===== config.mk =====
export PLATFORM = ihp-sg13g2
export DESIGN_NAME = pop_sorter_topk
export DESIGN_NICKNAME = d
export VERILOG_FILES = /design/src/rtl/pop_sorter_topk.sv
export SDC_FILE = /design/constraint.sdc
export NUM_CORES = 2
export LEC_CHECK = 0
export BUFFER_PORTS_ARGS = -buffer_cell sg13g2_buf_2
export CAP_MARGIN = 10
export CORE_MARGIN = 30
export CORE_UTILIZATION = 45
export CTS_CLUSTER_SIZE = 6
export DETAILED_ROUTE_END_ITERATION = 8
export PLACE_DENSITY = 0.7
export SYNTH_ARGS = -nofsm -noshare
export SYNTH_HDL_FRONTEND = slang
export SYNTH_SLANG_ARGS = --single-unit

===== constraint.sdc =====
create_clock -name clk -period 51.4 [get_ports clk]
set_clock_uncertainty 0.2 [all_clocks]
set_input_delay 2.57 -clock clk [delete_from_list [all_inputs] [get_ports clk]]
set_output_delay 2.57 -clock clk [all_outputs]
set_load 0.01 [all_outputs]

===== src/rtl/pop_sorter_topk.sv =====
// Top-K population sorter: latches N distances and emits the K smallest indices by iterative min-select.
// Optional build macro POP_SORTER_DESCEND_EN adds a descend input that selects the largest entries instead.
module pop_sorter_topk #(
   parameter int N      = 50,
   parameter int DIST_W = 12,
   parameter int K      = N,
   parameter int IDX_W  = $clog2(N)
) (
   input  logic                  clk,
   input  logic                  rst,
   input  logic                  start,
`ifdef POP_SORTER_DESCEND_EN
   input  logic                  descend,
`endif
   input  logic [N*DIST_W-1:0]   in,
   output logic [K*IDX_W-1:0]    sorted,
   output logic [DIST_W-1:0]     best_value,
   output logic                  busy,
   output logic                  done
);

   typedef enum logic [1:0] {
      IDLE = 2'd0,
      SCAN = 2'd1,
      DONE = 2'd2
   } state_t;

   state_t              r_state;
   state_t              w_next;
   logic [IDX_W:0]      r_cnt;
   logic [DIST_W-1:0]   r_dist [N];
   logic [N-1:0]        r_valid;
   logic [K*IDX_W-1:0]  r_sorted;
   logic [DIST_W-1:0]   r_best;
   logic                w_desc;
   logic                w_load;
   logic                w_take;
   logic                w_found;
   logic [IDX_W-1:0]    w_sel_idx;
   logic [DIST_W-1:0]   w_sel_val;

`ifdef POP_SORTER_DESCEND_EN
   logic r_desc;
   assign w_desc = r_desc;
`else
   assign w_desc = 1'b0;
`endif

   // Strict compare keeps the earliest index on ties; valid flags mask consumed entries.
   always_comb begin
      w_found   = 1'b0;
      w_sel_idx = '0;
      w_sel_val = '0;
      for (int unsigned i = 0; i < N; i++) begin
         if (r_valid[i] && (!w_found ||
             (w_desc ? (r_dist[i] > w_sel_val) : (r_dist[i] < w_sel_val)))) begin
            w_found   = 1'b1;
            w_sel_idx = IDX_W'(i);
            w_sel_val = r_dist[i];
         end
      end
   end

   always_comb begin
      w_next = r_state;
      w_load = 1'b0;
      w_take = 1'b0;
      case (r_state)
         IDLE, DONE: begin
            if (start) begin
               w_load = 1'b1;
               w_next = SCAN;
            end
         end
         SCAN: begin
            w_take = w_found;
            if (r_cnt == (IDX_W+1)'(K-1))
               w_next = DONE;
         end
         default: w_next = IDLE;
      endcase
   end

   always_ff @(posedge clk or posedge rst) begin
      if (rst)
         r_state <= IDLE;
      else
         r_state <= w_next;
   end

   always_ff @(posedge clk or posedge rst) begin
      if (rst) begin
         r_cnt    <= '0;
         r_valid  <= '0;
         r_sorted <= '0;
         r_best   <= '0;
         for (int unsigned i = 0; i < N; i++)
            r_dist[i] <= '0;
`ifdef POP_SORTER_DESCEND_EN
         r_desc   <= 1'b0;
`endif
      end else if (w_load) begin
         r_cnt   <= '0;
         r_valid <= '1;
         for (int unsigned i = 0; i < N; i++)
            r_dist[i] <= in[i*DIST_W +: DIST_W];
`ifdef POP_SORTER_DESCEND_EN
         r_desc  <= descend;
`endif
      end else if (w_take) begin
         for (int unsigned r = 0; r < K; r++) begin
            if (r_cnt == (IDX_W+1)'(r))
               r_sorted[r*IDX_W +: IDX_W] <= w_sel_idx;
         end
         for (int unsigned i = 0; i < N; i++) begin
            if (w_sel_idx == IDX_W'(i))
               r_valid[i] <= 1'b0;
         end
         if (r_cnt == '0)
            r_best <= w_sel_val;
         r_cnt <= r_cnt + (IDX_W+1)'(1);
      end
   end

   assign sorted     = r_sorted;
   assign best_value = r_best;
   assign busy       = (r_state == SCAN);
   assign done       = (r_state == DONE);

endmodule


; Yosys cells after proc, flatten, opt, wreduce, memory -nomap -nowiden
; Cells that the tools add are included.
; Widths: inputs -> output; s select.
[classes]
addsub = 1
multipliers = 0
div_mod_pow = 0
n_lt_le_gt_ge = 49
eq_ne = 102
shifts = 0
n_mux = 209
bitwise_logic = 1
n_reduce_logical = 303
[ops]
columns = cell, n
row1 = $mux 12, 50
row2 = $lt 12x12->1, 49
row3 = $mux 6, 48
row4 = $reduce_and 3->1, 50
row5 = $eq 7x6->1 const B, 18
row6 = $eq 7x5->1 const B, 16
row7 = $eq 6x6->1 const B, 18
row8 = $mux 1, 104
row9 = $reduce_and 2->1, 51
row10 = $reduce_bool 2->1, 51
row11 = $mux 50, 2
row12 = $eq 6x5->1 const B, 16
row13 = $eq 7x4->1 const B, 8
row14 = $logic_and 1x1->1, 49
row15 = $logic_not 1->1, 49
row16 = $logic_or 1x1->1, 49
row17 = $eq 6x4->1 const B, 8
row18 = $eq 7x3->1 const B, 4
row19 = $eq 6x3->1 const B, 4
row20 = $eq 7x2->1 const B, 2
row21 = $mux 7, 2
row22 = $eq 6x2->1 const B, 2
row23 = $add 7x1->7 const B, 1
row24 = $eq 7x1->1 const B, 1
row25 = other kinds (12), 13
[word_totals]
register_bits = 971
latch_bits = 0
ram_bits = 0
romBits = 0
out_inout_bits = 314
word_cells = 818
mem_count = 0

; Logic depth before layout (Yosys ltp)
[depth]
ltp_word = 201
depth_mapped = 365
depth_no_buf = 213

; Worst setup path after synthesis
; OpenSTA, ideal clock, no wires.
[synth_timing]
kind = reg2reg
from = register r_dist[585] in the netlist's numbering
to = register r_sorted[159] (netlist: sorted[159])
setup_time_ns = 0.118
arrival_time_ns = 38.239
path_slack_ns = 12.842
stages_incl_launch_ff = 345
synth_period_minus_slack_ns = 38.558
path_cell_list = dfrbpq_1 buf_8 nor2b_2 nor3_2 nor4_2 o21ai_1 a221oi_1 buf_4 buf_16 a22oi_1 buf_8 a22oi_1 nand4_1 a21o_2 a21o_2 buf_8 nand2_2 buf_8 (+309 left out) buf_2 nand2_1 a221oi_1 buf_4 buf_16 o21ai_1 a21o_1 buf_2 a21o_1 a221oi_1 nand2_2 o21ai_1 buf_2 buf_16 and3_2 buf_8 buf_16 mux2_1
[synth_between]
elab_chain_cells = 198
[synth_lines]
columns = item, line
row1 = "start, declared", 31  ; logic [DIST_W-1:0] r_dist [N];
row2 = "start signal, assigned by index", 106  ; r_dist[i] <= in[i*DIST_W +: DIST_W];
row3 = $lt 12x12->1, 56  ; (w_desc ? (r_dist[i] > w_sel_val) : (r_dist[i] < w_sel_val)))) begin
row4 = $logic_or 1x1->1, 55  ; if (r_valid[i] && (!w_found ||
row5 = $logic_and 1x1->1, 55
row6 = $mux 12 / $mux 1 (equally long branches), 55
row7 = $lt 12x12->1 / $logic_not 1->1 (equally long branches), "56, 55"
row8 = $logic_or 1x1->1, 55
row9 = $logic_and 1x1->1, 55
row10 = $mux 12 / $mux 1 (equally long branches), 55
row11 = (+182 left out), -
row12 = $logic_and 1x1->1, 55
row13 = $mux 12 / $mux 1 (equally long branches), 55
row14 = $lt 12x12->1 / $logic_not 1->1 (equally long branches), "56, 55"
row15 = $logic_or 1x1->1, 55
row16 = $logic_and 1x1->1, 55
row17 = $mux 1, 55
row18 = $mux 1, 68  ; case (r_state)
row19 = $reduce_and 3->1 (no source line), -
row20 = "end signal, assigned by index", 113  ; r_sorted[r*IDX_W +: IDX_W] <= w_sel_idx;
row21 = "end, declared", 33  ; logic [K*IDX_W-1:0] r_sorted;
; Several ways; a longest one is shown, not always the timed one.
; A chain may end at the register's enable or synchronous reset.

; Final worst setup path
[layout_timing]
from = register r_dist[586] in the netlist's numbering
to = register r_sorted[24] (netlist: sorted[24])
; Same word-level chain as after synthesis.

==> flow_metrics.py <==
metrics = {
    "status": {
        "status": "complete, but fails checks",
        "violations": "max-fanout violations",
    },
    "synthesis": {
        "synth_top_area_frac": 0.341,
        "yosys.area.top_type": "dfrbpq_1",
        "avgSynthCellArea_um2": 14.7,
        "ys.flop_type": "dfrbpq_1",
        "synthTopCellsByArea": "dfrbpq_1, mux2_1, o21ai_1",
        "yosysMostFrequentCell": "o21ai_1",
        "synth_common_cells": "o21ai_1, nand2_1, dfrbpq_1, mux2_1, nor2_1",
        "yosysUniqueCellTypes": 50,
        "synth_seq_cells": 971,
        "netlist_instances": 9495,
        "synth_seq_area_share": 0.341,
        "synth_fp_nets": 10100,
        "synth.cell_area_um2": 140000,
        "ys_warn_count": 1,
    },
    "worst_hold_path": {
        "hold_depth": 2,
        "min_to": "best_value[1]$_DFFE_PP0P_",
        "hold_path.class": "flip-flop to flip-flop",
        "holdCritStartpoint": "best_value[1]$_DFFE_PP0P_",
    },
    "worst_setup_path": {
        "slowest_stage": "a221oi_1",
        "cp_data_required_time_ps": 51500,
        "arrival_ps": 48820,
        "cp_slowest_stage_delay_ps": 340,
        "crit_type": "flip-flop to flip-flop",
        "critical_path.top_delay_family": "compound AO/OA/AOI/OAI gates",
        "crit_top_cell": "buf_1",
        "r2r-end": "sorted[24]$_DFFE_PP0P_",
        "crit-reg2reg-launch": "r_dist[586]$_DFFE_PP0P_",
        "cp-end-kind": "flip-flop",
        "worstPathMaxFanout": 8,
        "start_kind": "flip-flop",
        "critPathBufInv": 82,
        "ff2ff_setup_slack_ps": 2690,
        "worst-path-stages": 294,
        "reg2regPathDepth": 294,
    },
    "place": {
        "place_area_um2": 133000,
        "gp_congestion": 0.586,
        "dp_hpwl_mm": 321,
        "port_buffers": 916,
    },
    "global_routing": {
        "grt_use_total": 0.125,
        "grt_max_degree": 17,
        "grt_pass1_vias": 69100,
        "antenna_found_initial": 9,
        "grt_overflow_total": 0,
        "grt_pass1_wl_mm": 551,
    },
    "floorplan": {
        "start_util": 0.451,
        "coreArea_um2": 309000,
        "die_area_um2": 381000,
        "die_x_um": 617,
        "row_count": 147,
        "nWellTaps": 0,
        "die_h_um": 617,
        "pin_count": 917,
    },
    "routing": {
        "vias_per_cell": 7.19,
        "ant_nets": 0,
        "drtIter0Drc": 6044,
        "first_pass_iters": 5,
        "drcViolationCount": 0,
        "post_drt_wl_per_cell_um": 38.6,
        "wl_mm": 389,
        "vias": 72400,
    },
    "cells_and_area": {
        "drive_above_1_share": 0.159,
        "syn2layout_area_growth_pct": 2.74,
        "fin_util": 0.464,
        "fin_nets": 10700,
        "stdcell_area_um2": 143000,
    },
    "timing": {
        "tightestPinTransition_ps": 1140,
        "maxSlewViolCount": 0,
        "finalSetupViolations": 0,
        "maxSlewHeadroom": 0.545,
        "post-route-period-util": 0.948,
        "fin_crit_ps": 48710,
        "drv_fanout": 1,
        "max_freq_ghz": 0.0205,
        "hold_viol": 0,
        "fin_setup_tns_ps": 0,
    },
    "clocking": {
        "cts_tree": "done",
        "cts-hold-fix-buffers": 0,
        "clkSlewWorstSetupHoldPaths_ps": 20,
        "clockBufferDepth": 4,
        "htreeDepth": 5,
        "clockRootBuffer": "buf_16",
        "cts_buffers": 211,
        "cts.sinks": 971,
        "insertion_delay_ps": 460,
    },
    "job": {
        "drv_cap": 0,
    },
}
## cells in the final DEF (no fill, tap or decap), types with 15 or more instances in the layout
master and count:
a21o_1 125, a21o_2 22, a21oi_1 510, a21oi_2 62, a221oi_1 229, a22oi_1 318
and2_1 152, and3_1 54, and3_2 15, and4_1 37, buf_1 756, buf_16 213
buf_2 962, dfrbpq_1 971, inv_1 608, inv_2 75, mux2_1 692, mux2_2 91
nand2_1 1117, nand2_2 25, nand2b_1 121, nand3_1 257, nand3b_1 58, nand4_1 113
nor2_1 671, nor2_2 26, nor2b_1 70, nor3_1 153, nor3_2 20, nor4_1 57
nor4_2 20, o21ai_1 1165, or2_1 90, or3_1 41, or4_1 45, xnor2_1 44
xor2_1 17
## repair_timing
item                       CTS  global route
setup buffers               18           107
resized for setup            1            37
pin swaps                    9            45
setup endpoints to repair  362           362
## how the worst max path moves through the flow
stage / to / from
finish: sorted[24]$_DFFE_PP0P_ / r_dist[586]$_DFFE_PP0P_
detailed placement: r_valid[11]$_DFFE_PP0P_ / r_dist[585]$_DFFE_PP0P_
floorplan: sorted[159]$_DFFE_PP0P_ / r_dist[585]$_DFFE_PP0P_
CTS: sorted[24]$_DFFE_PP0P_ / r_dist[585]$_DFFE_PP0P_
global placement: sorted[66]$_DFFE_PP0P_ / r_dist[586]$_DFFE_PP0P_
global route: sorted[24]$_DFFE_PP0P_ / r_dist[583]$_DFFE_PP0P_
## cells by family (layout without fill, tap and decap cells)
logic type / after synthesis / after routing / share of synthesized area
simple gates: 3198 / 3198 / 0.199
compound gates: 2431 / 2431 / 0.177
buf+inv: 2049 / 2630 / 0.173
flops: 971 / 971 / 0.341
mux: 785 / 785 / 0.103
xor+xnor: 61 / 61 / 0.00634
other cells: 0 / 4 / 0
## metal layers
metal | global-route usage | up-vias | wire [um]
Metal1 | - | 34100 | -
Metal5 | 0.000529 | - | 1390
Metal4 | 0.0101 | 134 | 29900
Metal2 | 0.295 | 34200 | 184000
Metal3 | 0.205 | 4007 | 174000
## sequential cells by signal (all words and copies together), names as in the netlist
name and count:
r_dist 600, sorted 300, r_valid 50, best_value 12, r_cnt 7, r_state 2
## stage by stage
step                hold slack, ps  cells  setup slack, ps
CTS                           82.9   9969              132
finish                        80.7  10100             2690
detailed placement            76.3   9737            -1540
global route                  94.2  10100             -228
global placement              72.4   9737              908
floorplan                     86.8   9495            12840
## worst register-to-register path: cells and delay by family, from the launching register on
family | cells | stage delay (ps)
flip-flops | 1 | 250
AO/OA/AOI/OAI | 107 | 17240
multiplexers | 28 | 6090
XOR/XNOR | 2 | 220
AND/OR/NAND/NOR | 75 | 10670
buffers and inverters | 82 | 13830
## final cells by class
cell class              instances  area [um2]
clock inverters                 1        5.44
flip-flops and latches        971       47600
repair buffers               1722       14300
multi-input cells            6475       68000
diodes                          4        21.8
inverters                     694        3980
clock buffers                 213        9660
fillers                     18300      166000
Power is left out: the tool's default activity adds up to more than one toggle a clock period on the data nets, which glitch-free logic cannot reach.
